File: config.mk
export PLATFORM = ihp-sg13g2
export DESIGN_NAME = cpu_clk_gen
export DESIGN_NICKNAME = d
export VERILOG_FILES = /design/src/rtl/cpu_clk_pkg.sv /design/src/rtl/cpu_clk_phase_cnt.sv /design/src/rtl/cpu_clk_gen.sv
export SDC_FILE = /design/constraint.sdc
export NUM_CORES = 1
export LEC_CHECK = 0
export BUFFER_PORTS_ARGS = -buffer_cell sg13g2_buf_2
export CORE_ASPECT_RATIO = 0.75
export CORE_MARGIN = 20
export CORE_UTILIZATION = 25
export CTS_CLUSTER_DIAMETER = 150
export CTS_CLUSTER_SIZE = 4
export DETAILED_ROUTE_END_ITERATION = 12
export GPL_TIMING_DRIVEN = 0
export REMOVE_ABC_BUFFERS = 1
export SLEW_MARGIN = 10
export SYNTH_ARGS = -nofsm -noshare
export SYNTH_HDL_FRONTEND = slang
export SYNTH_SLANG_ARGS = --single-unit
File: constraint.sdc
create_clock -name CLK_SRC -period 1.5 [get_ports CLK_SRC]
set_clock_uncertainty 0.05 [all_clocks]
set_input_delay 0.3 -clock CLK_SRC [delete_from_list [all_inputs] [get_ports CLK_SRC]]
set_output_delay 0.3 -clock CLK_SRC [all_outputs]
set_load 0.01 [all_outputs]
File: src/rtl/cpu_clk_pkg.sv
// Shared types, constants and phase-length helpers for the CPU clock generator.
package cpu_clk_pkg;

    typedef enum logic [1:0] {
        LOW     = 2'd0,
        HIGH    = 2'd1,
        STRETCH = 2'd2,
        STOP    = 2'd3
    } clk_state_t;

    localparam int unsigned DIV_MIN     = 2;
    localparam int unsigned DIV_DEFAULT = 6;

    // Divisors below DIV_MIN cannot produce a one-cycle high and low phase.
    function automatic int unsigned clamp_div(input int unsigned d);
        return (d < DIV_MIN) ? DIV_MIN : d;
    endfunction

    function automatic int unsigned high_len(input int unsigned d);
        return d / 2;
    endfunction

    function automatic int unsigned low_len(input int unsigned d);
        return d - (d / 2);
    endfunction

endpackage

File: src/rtl/cpu_clk_phase_cnt.sv
// Loadable saturating down-counter; tc_c flags the final cycle of a loaded span.
module cpu_clk_phase_cnt #(
    parameter int unsigned W = 8
) (
    input  logic         clk,
    input  logic         rst_n,
    input  logic         load,
    input  logic         en,
    input  logic [W-1:0] load_val,
    output logic         tc_c
);

    logic [W-1:0] count;

    always_ff @(posedge clk or negedge rst_n) begin
        if (!rst_n) begin
            count <= '0;
        end else if (load) begin
            count <= load_val;
        end else if (en && (count != '0)) begin
            count <= count - W'(1);
        end
    end

    // A count of 0 or 1 means the current cycle is the last one.
    assign tc_c = (count <= W'(1));

endmodule

File: src/rtl/cpu_clk_gen.sv
// PHI0 generator from CLK_SRC: run-time divisor, high-phase stretching, edge strobes.
// Optional static stop in the high phase when CPU_CLK_STOP_EN is defined.
module cpu_clk_gen #(
    parameter int unsigned CNT_W       = 8,
    parameter int unsigned DIV_DEFAULT = cpu_clk_pkg::DIV_DEFAULT,
    parameter int unsigned STR_W       = 4
) (
    input  logic             CLK_SRC,
    input  logic             RESET_N,
    input  logic [CNT_W-1:0] DIV_IN,
    input  logic             DIV_LOAD,
    input  logic             STRETCH_REQ,
    input  logic [STR_W-1:0] STRETCH_CNT,
`ifdef CPU_CLK_STOP_EN
    input  logic             CLK_STOP,
`endif
    output logic             PHI0,
    output logic             PHI0_RISE,
    output logic             PHI0_FALL,
    output logic [CNT_W-1:0] DIV_ACTIVE
);

    import cpu_clk_pkg::*;

    localparam logic [CNT_W-1:0] DIV_RST = CNT_W'(clamp_div(DIV_DEFAULT));

    clk_state_t       state, state_nx;
    logic [CNT_W-1:0] div_pend, div_act_nx;
    logic             str_arm, str_arm_nx;
    logic             str_sel, str_go, exit_high;
    logic             phi0_nx, rise_nx, fall_nx;
    logic             ph_load, ph_tc;
    logic [CNT_W-1:0] ph_val, ph_low;
    logic             st_load, st_en, st_tc;
    logic [STR_W-1:0] st_val;

    cpu_clk_phase_cnt #(.W(CNT_W)) u_phase_cnt (
        .clk      (CLK_SRC),
        .rst_n    (RESET_N),
        .load     (ph_load),
        .en       (1'b1),
        .load_val (ph_val),
        .tc_c     (ph_tc)
    );

    cpu_clk_phase_cnt #(.W(STR_W)) u_stretch_cnt (
        .clk      (CLK_SRC),
        .rst_n    (RESET_N),
        .load     (st_load),
        .en       (st_en),
        .load_val (st_val),
        .tc_c     (st_tc)
    );

    // Next-state, counter loads and next output values.
    always_comb begin
        state_nx   = state;
        div_act_nx = DIV_ACTIVE;
        ph_load    = 1'b0;
        ph_val     = '0;
        exit_high  = 1'b0;
        ph_low     = CNT_W'(low_len(32'(DIV_ACTIVE)));
        // Stretch request is only looked at during the rise cycle.
        str_sel    = STRETCH_REQ && (STRETCH_CNT != '0);
        str_go     = PHI0_RISE ? str_sel : str_arm;
        str_arm_nx = str_go;
        st_load    = PHI0_RISE;
        st_val     = str_sel ? STRETCH_CNT : '0;
        st_en      = (state == STRETCH);

        case (state)
            LOW: begin
                if (ph_tc) begin
                    state_nx   = HIGH;
                    div_act_nx = div_pend;
                    ph_load    = 1'b1;
                    ph_val     = CNT_W'(high_len(32'(div_pend)));
                end
            end
            HIGH: begin
                if (ph_tc) begin
                    if (str_go) begin
                        state_nx = STRETCH;
                    end else begin
                        exit_high = 1'b1;
                    end
                end
            end
            STRETCH: begin
                if (st_tc) begin
                    exit_high = 1'b1;
                end
            end
`ifdef CPU_CLK_STOP_EN
            STOP: begin
                if (!CLK_STOP) begin
                    state_nx = LOW;
                    ph_load  = 1'b1;
                    ph_val   = ph_low;
                end
            end
`endif
            default: begin
                state_nx = LOW;
            end
        endcase

        if (exit_high) begin
`ifdef CPU_CLK_STOP_EN
            if (CLK_STOP) begin
                state_nx = STOP;
            end else begin
                state_nx = LOW;
                ph_load  = 1'b1;
                ph_val   = ph_low;
            end
`else
            state_nx = LOW;
            ph_load  = 1'b1;
            ph_val   = ph_low;
`endif
        end

        phi0_nx = (state_nx != LOW);
        rise_nx = (state == LOW) && (state_nx == HIGH);
        fall_nx = (state != LOW) && (state_nx == LOW);
    end

    // State and registered outputs.
    always_ff @(posedge CLK_SRC or negedge RESET_N) begin
        if (!RESET_N) begin
            state      <= LOW;
            str_arm    <= 1'b0;
            div_pend   <= DIV_RST;
            DIV_ACTIVE <= DIV_RST;
            PHI0       <= 1'b0;
            PHI0_RISE  <= 1'b0;
            PHI0_FALL  <= 1'b0;
        end else begin
            state      <= state_nx;
            str_arm    <= str_arm_nx;
            DIV_ACTIVE <= div_act_nx;
            PHI0       <= phi0_nx;
            PHI0_RISE  <= rise_nx;
            PHI0_FALL  <= fall_nx;
            if (DIV_LOAD) begin
                div_pend <= CNT_W'(clamp_div(32'(DIV_IN)));
            end
        end
    end

endmodule

==> Yosys cells after proc, flatten, opt, wreduce, memory -nomap -nowiden <==
Cells that the tools add are included.
{ "totals": {"ff_bits": 34} }
{ "classes": {"n_lt_le_gt_ge": 3, "add_sub_neg": 3, "mux": 22, "n_eq_ne": 3, "reduce_logical": 14} }
{ "op_table": {"columns": ["op", "n"], "rows": [
  ["two-way mux 8 bit", 4],
  ["two-way mux 7 bit", 2],
  ["two-way mux 4 bit", 3],
  ["less-or-equal comparator 8 x 1 -> 1 bit, second input constant", 1],
  ["less-than comparator 8 x 2 -> 1 bit, second input constant", 1],
  ["two-way mux 2 bit", 4],
  ["nonzero test 2 bit", 4],
  ["nonzero test 4 bit", 2],
  ["nonzero test 8 bit", 1],
  ["subtractor 8 x 1 -> 8 bit, second input constant", 1],
  ["subtractor 8 x 7 -> 8 bit", 1],
  ["two-way mux 1 bit", 7],
  ["one-hot mux 2 bit (3 select lines)", 1],
  ["== test 2 x 1 -> 1 bit, second input constant", 2],
  ["less-or-equal comparator 4 x 1 -> 1 bit, second input constant", 1],
  ["logical AND 1 bit", 4],
  ["zero test 2 bit", 2],
  ["subtractor 4 x 1 -> 4 bit, second input constant", 1],
  ["== test 2 bit, second input constant", 1],
  ["one-hot mux 1 bit (2 select lines)", 1],
  ["AND reduction 2 bit", 1]
]} }

==> Longest topological paths before layout <==
Gate-level depths: netlist of the first run.
{ "logic_depth": {"ltp_word": 9, "mapped_depth": 5, "mapped_depth_nobuf": 4} }

==> Modules after synthesis <==
From an unflattened synthesis of the first run, not the netlist that was laid out.
{ "hier_totals": {"hier_cells": 201, "hier_area_um2": 3280.2} }
{ "by_module_without_submodules": {"columns": ["mod", "seq_area_each_um2", "instances", "area_each_um2", "cells_each"], "rows": [
  ["cpu_clk_gen", 1077.8, 1, 1997.6, 117],
  ["cpu_clk_phase_cnt (u_phase_cnt)", 391.9, 1, 879.8, 57],
  ["cpu_clk_phase_cnt (u_stretch_cnt)", 196.0, 1, 402.8, 27]
]} }

==> Worst setup path after synthesis of the first run <==
Ideal clock, no wire load.
{ "synth_path": {"kind": "register to register", "from": "register u_phase_cnt.count[1]", "to": "register u_phase_cnt.count[0]", "t_required_ns": 1.332, "setup_time_ns": 0.118, "arrival_ns": 0.936, "n_path_buf": 1, "slack_ns": 0.396, "stages_incl_launch_ff": 6, "path_cell_list": "dfrbpq_1 -> nor4_2 -> nand3_1 -> buf_4 -> o21ai_1 -> mux2_1"} }
{ "synth_via": {"elab_chain_cells": 5, "elab_cells_between_ends": 12, "cone_classes": "1 x order compare; 9 x mux; 2 x reduce/logical"} }
{ "synth_lines": {"columns": ["element", "line", "text"], "rows": [
  ["start: declaration", "cpu_clk_phase_cnt.sv:13", "logic [W-1:0] count;"],
  ["start signal: assignment", "cpu_clk_phase_cnt.sv:19", "count <= load_val;"],
  ["start signal: assignment", "cpu_clk_phase_cnt.sv:21", "count <= count - W'(1);"],
  ["less-or-equal comparator 8 x 1 -> 1 bit", "cpu_clk_phase_cnt.sv:26", "assign tc_c = (count <= W'(1));"],
  ["two-way mux 1 bit, or another cell as far along", "cpu_clk_gen.sv:81", "if (ph_tc) begin"],
  ["one-hot mux 1 bit (2 select lines), or another cell as far along", "cpu_clk_gen.sv:71", "case (state)"],
  ["two-way mux 8 bit or two-way mux 1 bit (tied branches)", "cpu_clk_gen.sv:108", "if (exit_high) begin"],
  ["two-way mux 8 bit or nonzero test 2 bit (tied branches)", null, null]
]} }
Several ways; a longest one is shown, not always the timed one.
A chain may end at the register's enable or synchronous reset.

==> Worst setup path after layout of the first run <==
Ends and elaborated chain as after synthesis.

==> flow_metrics.env, run 1 <==
export IMPL_max_clock_freq_ghz=0.712
export IMPL_sequential_share_of_power_pct=57.0
export IMPL_worstRegToRegCells=5
export IMPL_timing_worst_setup_path_type="register to register"
export IMPL_worst_endpoint_arrival_ns=1.46
export IMPL_gp_routability_congestion=0.523
export IMPL_timing_final_hold_violations=0
export IMPL_maxCapViolCount=0
export IMPL_status="finished clean"
export IMPL_synth_area_per_cell_sq_um=18.0
export IMPL_chipHeight_microns=138
export IMPL_num_tap_cells=0
export IMPL_latest_clock_arrival_within_the_worst_skew_pair_ns=0.23
export IMPL_start_util_pct=25.9
export IMPL_post_layout_total_power_mw=3.23
export IMPL_required_ns=1.55
export IMPL_fp_row_count=25
export IMPL_cts_tree="built"
export IMPL_drtIter0Drc=41
export IMPL_most_common_library_cell_in_the_layout_ignoring_fill_and_taps="sg13g2_dfrbpq_1"
export IMPL_timing_critical_path_cells="nor4_2, buf_1, nand3_1, o21ai_1, mux2_1"
export IMPL_initial_antenna_violation_count=0
export IMPL_cell_internal_power_mw=2.33
export IMPL_slowest_delay_ns=0.29
export IMPL_grt_setup_unrepaired="no"
export IMPL_fp_dieW_microns=170
export IMPL_timing_slew_headroom_pct=86.6
export IMPL_final_core_util_pct=29.6
export IMPL_cts_htree_levels=3
export IMPL_cts_inserted_buffers=9
export IMPL_setup_violations=0
export IMPL_grt_pass1_vias=1440
export IMPL_postCtsResizedCells=0
export IMPL_p_sw_share_pct=27.9
export IMPL_tightest_slew_ns=0.335
export IMPL_most_common_layout_cells="sg13g2_dfrbpq_1, sg13g2_buf_2, sg13g2_o21ai_1, sg13g2_inv_1, sg13g2_mux2_1"
export IMPL_finalSetupTns_ns=0
export IMPL_crit_slowest_cell="sg13g2_nand3_1"
export IMPL_power_density_cell_area_mw_per_mm2=893
export IMPL_fraction_of_final_layout_cells_with_drive_strength_greater_than_1_pct=19.2
export IMPL_reg2reg_to="u_phase_cnt.count[0]"
export IMPL_design_portCount=27
export IMPL_area_growth_synth_to_final_pct=14.2
export IMPL_min_period_over_period_pct=93.7
export IMPL_finalMaxSlewViolations=0
export IMPL_synth_seq_cells=34
export IMPL_tritoncts_num_sinks=34
export IMPL_port_buffer_count=26
export IMPL_seq_total_area_yosys_pct=52.5
export IMPL_holdCritPathClass="input port to register"
export IMPL_power_frac_comb_pct=28.9
export IMPL_ant_nets=0
export IMPL_cts_root_buffer="sg13g2_buf_4"
export IMPL_path_buf_inv=1
export IMPL_stdcell_area_sq_mm=0.00362
export IMPL_cp_num_cells=5
export IMPL_grt_start_max_net_pins=9
export IMPL_setup_reg_to_reg_worst_slack_ns=0.1
export IMPL_postSynth_topFlopCell="sg13g2_dfrbpq_1"
export IMPL_finalWirelength_microns=6040
export IMPL_dieArea_sq_mm=0.0234
export IMPL_area_of_the_core_region_sq_mm=0.0122
export IMPL_dpl_hpwl_microns=4640
export IMPL_p_leak_nw=551
export IMPL_worstSetupEndpoint="u_phase_cnt.count[0]"
export IMPL_vias_per_cell=6.21
export IMPL_crit_path_start="u_phase_cnt.count[1]"
export IMPL_worstSetupEndpointType="register"
export IMPL_finalHoldWorstSlack_ns=0.177
export IMPL_yosysWarningCount=1
export IMPL_timing_final_ws_setup_ns=0.0952
export IMPL_drc=0
export IMPL_fanout_violations=0
export IMPL_p_sw_mw=0.902
export IMPL_final_period_minus_worst_setup_slack_ns=1.40
export IMPL_dpl_cell_count=208
export IMPL_clkPwrFrac_pct=14.2
export IMPL_max_clock_path_buffers=2
export IMPL_cp_max_fanout=8
export IMPL_post_dp_cell_area_sq_mm=0.00343
export IMPL_cell_area_after_technology_mapping_sq_mm=0.00317
export IMPL_synthCells=176
export IMPL_worstReg2RegStart="u_phase_cnt.count[1]"
export IMPL_finish_cell_count_without_fillers=224
export IMPL_wl_per_cell_microns=27.0
export IMPL_worst_setup_path_start_kind="register"
export IMPL_globalRoute_totalOverflow=0
export IMPL_nets=236
export IMPL_yosysUniqueCellTypes=32
export IMPL_overall_routing_resource_usage_pct=3.63
export IMPL_via_total_after_detailed_routing=1391
export IMPL_placement_setup_worst_slack_ns=-0.0280
export IMPL_grt_pass1_wl_microns=9170
export IMPL_diodes=0
export IMPL_first_drt_pass_iteration_count=4
export IMPL_worst_setup_hold_path_clk_slew_ns=0.05
export IMPL_vdd_ir_drop_max_uv=4900
export IMPL_crit_family="simple AND/OR/NAND/NOR gates"
flip-flops by register name, indices dropped and copies added (netlist names):
| register | count |
|---|---|
| state | 2 |
| u_stretch_cnt.count | 4 |
| DIV_ACTIVE | 8 |
| div_pend | 8 |
| PHI0 | 1 |
| PHI0_RISE | 1 |
| PHI0_FALL | 1 |
| str_arm | 1 |
| u_phase_cnt.count | 8 |
cell type report:
cell class	count	area [sq um]
repair buffers	37	332
fillers	835	8630
inverters	15	83.5
flip-flops and latches	34	1670
clock inverters	6	32.7
multi-input cells	123	1380
clock buffers	9	131
cell families after synthesis:
family,count (synthesis),synth area share (%)
flip-flops,34,52.5
multiplexers,14,8.07
buffers and inverters,19,4.06
AND/OR/NAND/NOR,65,20.4
AO/OA/AOI/OAI,36,11.3
XOR/XNOR,8,3.66
synth_stat cells, types with 3 or more instances:
| master | count | area, sq um |
|---|---|---|
| sg13g2_a21oi_1 | 3 | 27.2 |
| sg13g2_nor2_1 | 6 | 43.5 |
| sg13g2_nor3_1 | 8 | 72.6 |
| sg13g2_and2_1 | 4 | 36.3 |
| sg13g2_nand2_1 | 10 | 72.6 |
| sg13g2_inv_1 | 14 | 76.2 |
| sg13g2_nand3_1 | 7 | 63.5 |
| sg13g2_nand2b_1 | 5 | 45.4 |
| sg13g2_o21ai_1 | 24 | 218 |
| sg13g2_nand4_1 | 7 | 76.2 |
| sg13g2_xnor2_1 | 8 | 116 |
| sg13g2_dfrbpq_1 | 34 | 1670 |
| sg13g2_a21o_1 | 6 | 76.2 |
| sg13g2_nor4_1 | 4 | 43.5 |
| sg13g2_mux2_1 | 13 | 236 |
what timing repair did:
item	in CTS	in global routing
setup endpoints to repair	0	8
setup buffers	0	1
hold endpoints to repair	0	0
hold buffers	0	0
power by group through the flow:
stage	sequential (mW)	combinational (mW)	clock [mW]
CTS	1.84	0.934	0.473
floorplan	1.82	0.631	0
detailed placement	1.85	0.923	0
global route	1.87	1.03	0.512
global placement	1.85	0.885	0
finish	1.84	0.933	0.458
worst min-delay path by stage:
stage | from | to | cells after the start
after floorplan | div_pend[1] | div_pend[1] | 2
after global placement | div_pend[2] | div_pend[2] | 2
after detailed placement | div_pend[0] | div_pend[0] | 2
after CTS | DIV_IN[2] | div_pend[2] | 2
after global routing | DIV_IN[2] | div_pend[2] | 2
final | DIV_IN[2] | div_pend[2] | 2
per-layer routing:
| layer | track usage (%) | wire (microns) |
|---|---|---|
| Metal2 | 7.81 | 2950 |
| Metal3 | 6.78 | 3050 |
| Metal4 | 0 | 39 |
| Metal5 | 0 | 0 |
Power figures use the tool's default switching activity.
==> run 2, diff against run 1 <==
--- a/config.mk
+++ b/config.mk
@@ -6,7 +6,6 @@
 export NUM_CORES = 1
 export LEC_CHECK = 0
 export BUFFER_PORTS_ARGS = -buffer_cell sg13g2_buf_2
-export CORE_ASPECT_RATIO = 0.75
 export CORE_MARGIN = 20
 export CORE_UTILIZATION = 25
 export CTS_CLUSTER_DIAMETER = 150
@@ -14,6 +13,7 @@
 export DETAILED_ROUTE_END_ITERATION = 12
 export GPL_TIMING_DRIVEN = 0
 export REMOVE_ABC_BUFFERS = 1
+export SETUP_SLACK_MARGIN = 0.1
 export SLEW_MARGIN = 10
 export SYNTH_ARGS = -nofsm -noshare
 export SYNTH_HDL_FRONTEND = slang
==> flow_metrics.env, run 2 (synthesized netlist as in run 1, its figures left out) <==
export IMPL_nets=237
export IMPL_fp_dieW_microns=153
export IMPL_initial_antenna_violation_count=0
export IMPL_worst_endpoint_arrival_ns=1.38
export IMPL_max_clock_path_buffers=2
export IMPL_worst_setup_path_start_kind="register"
export IMPL_postCtsSetupBuffers=4
export IMPL_drtIter0Drc=47
export IMPL_final_period_minus_worst_setup_slack_ns=1.32
export IMPL_worst_setup_hold_path_clk_slew_ns=0.04
export IMPL_timing_slew_headroom_pct=86.2
export IMPL_grt_setup_unrepaired="no"
export IMPL_dieArea_sq_mm=0.0233
export IMPL_overall_routing_resource_usage_pct=3.40
export IMPL_worstSetupEndpointType="register"
export IMPL_finalWirelength_microns=5740
export IMPL_most_common_layout_cells="sg13g2_dfrbpq_1, sg13g2_buf_2, sg13g2_o21ai_1, sg13g2_inv_1, sg13g2_mux2_1"
export IMPL_chipHeight_microns=153
export IMPL_cts_root_buffer="sg13g2_buf_4"
export IMPL_timing_final_ws_setup_ns=0.178
export IMPL_grt_pass1_vias=1386
export IMPL_postCtsResizedCells=0
export IMPL_stdcell_area_sq_mm=0.00363
export IMPL_post_dp_cell_area_sq_mm=0.00342
export IMPL_num_tap_cells=0
export IMPL_grt_pass1_wl_microns=8690
export IMPL_dpl_hpwl_microns=4320
export IMPL_status="finished clean"
export IMPL_area_growth_synth_to_final_pct=14.4
export IMPL_vdd_ir_drop_max_uv=4110
export IMPL_ant_nets=0
export IMPL_start_util_pct=25.7
export IMPL_required_ns=1.56
export IMPL_min_period_over_period_pct=88.1
export IMPL_fp_row_count=29
export IMPL_finalHoldWorstSlack_ns=0.160
export IMPL_final_core_util_pct=29.4
export IMPL_regs_by_ff_count="DIV_ACTIVE: 8 flops, div_pend: 8 flops, u_phase_cnt.count: 8 flops"
export IMPL_max_clock_freq_ghz=0.757
export IMPL_fraction_of_final_layout_cells_with_drive_strength_greater_than_1_pct=19.6
export IMPL_design_portCount=27
export IMPL_post_layout_total_power_mw=3.23
export IMPL_timing_final_hold_violations=0
export IMPL_globalRoute_totalOverflow=0
export IMPL_first_drt_pass_iteration_count=4
export IMPL_holdCritPathClass="input port to register"
export IMPL_via_total_after_detailed_routing=1406
export IMPL_cts_inserted_buffers=9
export IMPL_holdBufCountCts=0
export IMPL_vias_per_cell=6.25
export IMPL_port_buffer_count=26
export IMPL_tightest_slew_ns=0.346
export IMPL_grt_start_max_net_pins=9
export IMPL_p_leak_nw=556
export IMPL_gp_routability_congestion=0.500
export IMPL_cts_htree_levels=3
export IMPL_drc=0
export IMPL_power_density_cell_area_mw_per_mm2=890
export IMPL_tritoncts_num_sinks=34
export IMPL_diodes=0
export IMPL_most_common_library_cell_in_the_layout_ignoring_fill_and_taps="sg13g2_dfrbpq_1"
export IMPL_wl_per_cell_microns=25.5
export IMPL_finalMaxSlewViolations=0
export IMPL_number_of_filler_cells_placed_in_the_layout=838
export IMPL_latest_clock_arrival_within_the_worst_skew_pair_ns=0.22
export IMPL_cts_tree="built"
export IMPL_timing_worst_setup_path_type="register to register"
export IMPL_area_of_the_core_region_sq_mm=0.0123
export IMPL_cp_max_fanout=8
export IMPL_maxCapViolCount=0
export IMPL_setup_violations=0
export IMPL_fanout_violations=0
export IMPL_placement_setup_worst_slack_ns=0.0301
==> run 2: changes by cell type in the layout (fill, tap and decap cells not counted) <==
cell,delta
sg13g2_buf_8,-1
sg13g2_buf_4,+2
==> run 2: metrics by stage <==
step | TNS (ns) | instances
after global placement | -1.50 | 198
after detailed placement | 0 | 206
after global routing | 0 | 225
final | 0 | 225
after CTS | 0 | 225
after floorplan | 0 | 172
==> run 2: worst max-delay path, stage by stage, from the launching register on <==
cell             delay (ns)
sg13g2_dfrbpq_1        0.23
sg13g2_nor3_1          0.29
sg13g2_buf_1           0.24
sg13g2_nand3_1         0.11
sg13g2_buf_4           0.11
sg13g2_o21ai_1         0.08
sg13g2_mux2_1          0.10
==> run 2: path summary, 6_finish.rpt <==
kind | startpoint | to | slack [ns] | depth (start not counted)
setup / recovery | u_phase_cnt.count[5] | u_phase_cnt.count[0] | 0.18 | 6
setup reg to reg | u_phase_cnt.count[5] | u_phase_cnt.count[0] | 0.18 | 6
min in group asynchronous | RESET_N | u_phase_cnt.count[7] | 0.21 | 1
hold reg to reg | div_pend[2] | div_pend[2] | 0.25 | 2
max in group asynchronous | RESET_N | div_pend[3] | 0.61 | 3
hold / removal | DIV_IN[2] | div_pend[2] | 0.16 | 2
==> run 2: layer usage <==
layer	vias up	GRT usage (%)	routed length (microns)
Metal1	749	-	-
Metal2	627	8.73	3070
Metal3	30	5.30	2450
Metal4	0	0	215
Metal5	-	0	0
==> run 2: where the power goes <==
part / internal [mW] / total [mW] / switching [mW]
clock: 0.231 / 0.452 / 0.220
combinational: 0.449 / 0.940 / 0.490
sequential: 1.65 / 1.83 / 0.187
total: 2.33 / 3.23 / 0.897
==> run 2: final cells by class <==
type / count / area, sq um / area share, %
multi-input combinational: 123 / 1380 / 37.9
timing repair buffer: 38 / 337 / 9.31
inverter: 15 / 83.5 / 2.30
sequential: 34 / 1670 / 45.9
clock buffer: 9 / 131 / 3.60
clock inverter: 6 / 32.7 / 0.901
==> run 3, diff against run 2 <==
--- a/config.mk
+++ b/config.mk
@@ -6,12 +6,13 @@
 export NUM_CORES = 1
 export LEC_CHECK = 0
 export BUFFER_PORTS_ARGS = -buffer_cell sg13g2_buf_2
+export CORE_ASPECT_RATIO = 0.5
 export CORE_MARGIN = 20
 export CORE_UTILIZATION = 25
 export CTS_CLUSTER_DIAMETER = 150
 export CTS_CLUSTER_SIZE = 4
 export DETAILED_ROUTE_END_ITERATION = 12
-export GPL_TIMING_DRIVEN = 0
+export GPL_TIMING_DRIVEN = 1
 export REMOVE_ABC_BUFFERS = 1
 export SETUP_SLACK_MARGIN = 0.1
 export SLEW_MARGIN = 10
==> flow_metrics.env, run 3 (synthesized netlist as in run 1, its figures left out) <==
export IMPL_status="finished clean"
export IMPL_cp_num_cells=5
export IMPL_start_util_pct=26.4
export IMPL_max_clock_freq_ghz=0.780
export IMPL_metal2Wirelength_microns=3040
export IMPL_postCtsSetupBuffers=0
export IMPL_postCtsResizedCells=0
export IMPL_drtIter0Drc=34
export IMPL_cts_root_buffer="sg13g2_buf_8"
export IMPL_dr_wl_metal4_microns=107
export IMPL_tightest_slew_ns=0.317
export IMPL_dieArea_sq_mm=0.0238
export IMPL_grt_pass1_wl_microns=9010
export IMPL_crit_slowest_cell="sg13g2_or4_2"
export IMPL_overall_routing_resource_usage_pct=3.35
export IMPL_worstReg2RegStart="u_phase_cnt.count[1]"
export IMPL_crit_family="simple AND/OR/NAND/NOR gates"
export IMPL_area_of_the_core_region_sq_mm=0.0120
export IMPL_timing_final_hold_violations=0
export IMPL_globalRoute_totalOverflow=0
export IMPL_chipHeight_microns=120
export IMPL_gp_routability_congestion=0.497
export IMPL_most_common_layout_cells="sg13g2_dfrbpq_1, sg13g2_buf_2, sg13g2_o21ai_1, sg13g2_inv_1, sg13g2_buf_1"
export IMPL_timing_worst_setup_path_type="register to register"
export IMPL_grt_setup_unrepaired="no"
export IMPL_post_layout_total_power_mw=3.48
export IMPL_holdCritPathClass="input port to register"
export IMPL_reg2reg_to="u_phase_cnt.count[2]"
export IMPL_num_tap_cells=0
export IMPL_design_portCount=27
export IMPL_diodes=0
export IMPL_dpl_cell_count=212
export IMPL_finalSetupTns_ns=0
export IMPL_via_total_after_detailed_routing=1386
export IMPL_cts_inserted_buffers=9
export IMPL_latest_clock_arrival_within_the_worst_skew_pair_ns=0.17
export IMPL_clkPwrFrac_pct=20.3
export IMPL_power_density_cell_area_mw_per_mm2=938
export IMPL_wl_per_cell_microns=24.6
export IMPL_first_drt_pass_iteration_count=4
export IMPL_maxCapViolCount=0
export IMPL_crit_path_start="u_phase_cnt.count[1]"
export IMPL_fp_dieW_microns=199
export IMPL_vias_per_cell=6.11
export IMPL_p_sw_mw=0.920
export IMPL_grt_pass1_vias=1473
export IMPL_worst_endpoint_arrival_ns=1.28
export IMPL_fp_row_count=20
export IMPL_drc=0
export IMPL_finalWirelength_microns=5580
export IMPL_power_frac_comb_pct=26.6
export IMPL_cell_internal_power_mw=2.56
export IMPL_timing_critical_path_cells="or4_2, nor4_2, a22oi_1, buf_1, mux2_1"
export IMPL_regs_by_ff_count="DIV_ACTIVE: 8 flops, div_pend: 8 flops, u_phase_cnt.count: 8 flops"
export IMPL_finish_cell_count_without_fillers=227
export IMPL_port_buffer_count=26
export IMPL_cts_tree="built"
export IMPL_vdd_ir_drop_max_uv=4230
export IMPL_sequential_share_of_power_pct=53.1
export IMPL_p_sw_share_pct=26.4
export IMPL_worstSetupEndpointType="register"
export IMPL_max_clock_path_buffers=2
export IMPL_timing_slew_headroom_pct=87.4
export IMPL_dpl_hpwl_microns=4330
export IMPL_cp_max_fanout=8
export IMPL_wl_metal3_microns=2430
export IMPL_fraction_of_final_layout_cells_with_drive_strength_greater_than_1_pct=18.5
export IMPL_finalMaxSlewViolations=0
export IMPL_p_leak_nw=537
export IMPL_slowest_delay_ns=0.31
export IMPL_worstRegToRegCells=5
export IMPL_setup_reg_to_reg_worst_slack_ns=0.22
export IMPL_tritoncts_num_sinks=34
export IMPL_area_growth_synth_to_final_pct=16.9
export IMPL_worst_setup_hold_path_clk_slew_ns=0.03
export IMPL_worst_setup_path_start_kind="register"
export IMPL_worstSetupEndpoint="u_phase_cnt.count[2]"
export IMPL_required_ns=1.50
export IMPL_min_period_over_period_pct=85.5
export IMPL_fanout_violations=0
export IMPL_path_buf_inv=1
export IMPL_holdBufCountCts=0
export IMPL_ant_nets=0
export IMPL_setup_violations=0
export IMPL_nets=239
export IMPL_initial_antenna_violation_count=0
export IMPL_final_period_minus_worst_setup_slack_ns=1.28
export IMPL_cts_htree_levels=3
export IMPL_most_common_library_cell_in_the_layout_ignoring_fill_and_taps="sg13g2_dfrbpq_1"
export IMPL_grt_start_max_net_pins=9
[run 3: cell types whose count changed in the layout (fill, tap and decap cells not counted), sizes merged]
cell | previous run | this run
buf | 47 | 49
[run 3: worst min path at each step]
stage / from / endpoint / slack [ns] / cells after the start
global route: DIV_IN[2] / div_pend[2] / 0.22 / 2
global placement: div_pend[2] / div_pend[2] / 0.25 / 2
finish: DIV_IN[2] / div_pend[2] / 0.23 / 2
CTS: DIV_IN[2] / div_pend[2] / 0.22 / 2
detailed placement: div_pend[2] / div_pend[2] / 0.25 / 2
floorplan: div_pend[1] / div_pend[1] / 0.23 / 2
[run 3: area by class of cell]
type | instances | area (sq um)
inverters | 15 | 83.5
repair buffers | 40 | 337
fillers | 798 | 8300
flip-flops and latches | 34 | 1670
clock inverters | 6 | 32.7
multi-input cells | 123 | 1380
clock buffers | 9 | 212
[run 3: worst reg2reg max path, stage delays in order, from the launching register on]
cell             delay [ns]
sg13g2_dfrbpq_1        0.23
sg13g2_or4_2           0.31
sg13g2_nor4_2          0.12
sg13g2_a22oi_1         0.08
sg13g2_buf_1           0.20
sg13g2_mux2_1          0.18
[run 3: power groups by stage]
stage	sequential (mW)	combinational (mW)	clock [mW]
global route	1.87	1.04	0.765
CTS	1.85	0.932	0.724
floorplan	1.82	0.631	0
global placement	1.84	0.920	0
finish	1.85	0.925	0.705
detailed placement	1.85	0.925	0
[run 3: routing by layer]
| metal | part of all wire, % | up-vias | global-route usage, % |
|---|---|---|---|
| Metal5 | 0 | - | 0 |
| Metal4 | 1.9 | 0 | 0 |
| Metal3 | 44 | 23 | 5.42 |
| Metal2 | 54 | 611 | 8.33 |
| Metal1 | - | 752 | - |
[run 3: per-stage QoR]
stage	worst slack, ns	utilization (%)	hold WS (ns)	cell area [sq um]
6_report	0.217	30.9	0.232	3710
5_1_grt	0.139	30.9	0.224	3710
4_1_cts	0.206	30.9	0.224	3710
3_5_place_dp	0.151	28.8	0.254	3460
3_3_place_gp	0.189	28.8	0.255	3460
2_1_floorplan	0.159	-	0.227	3120
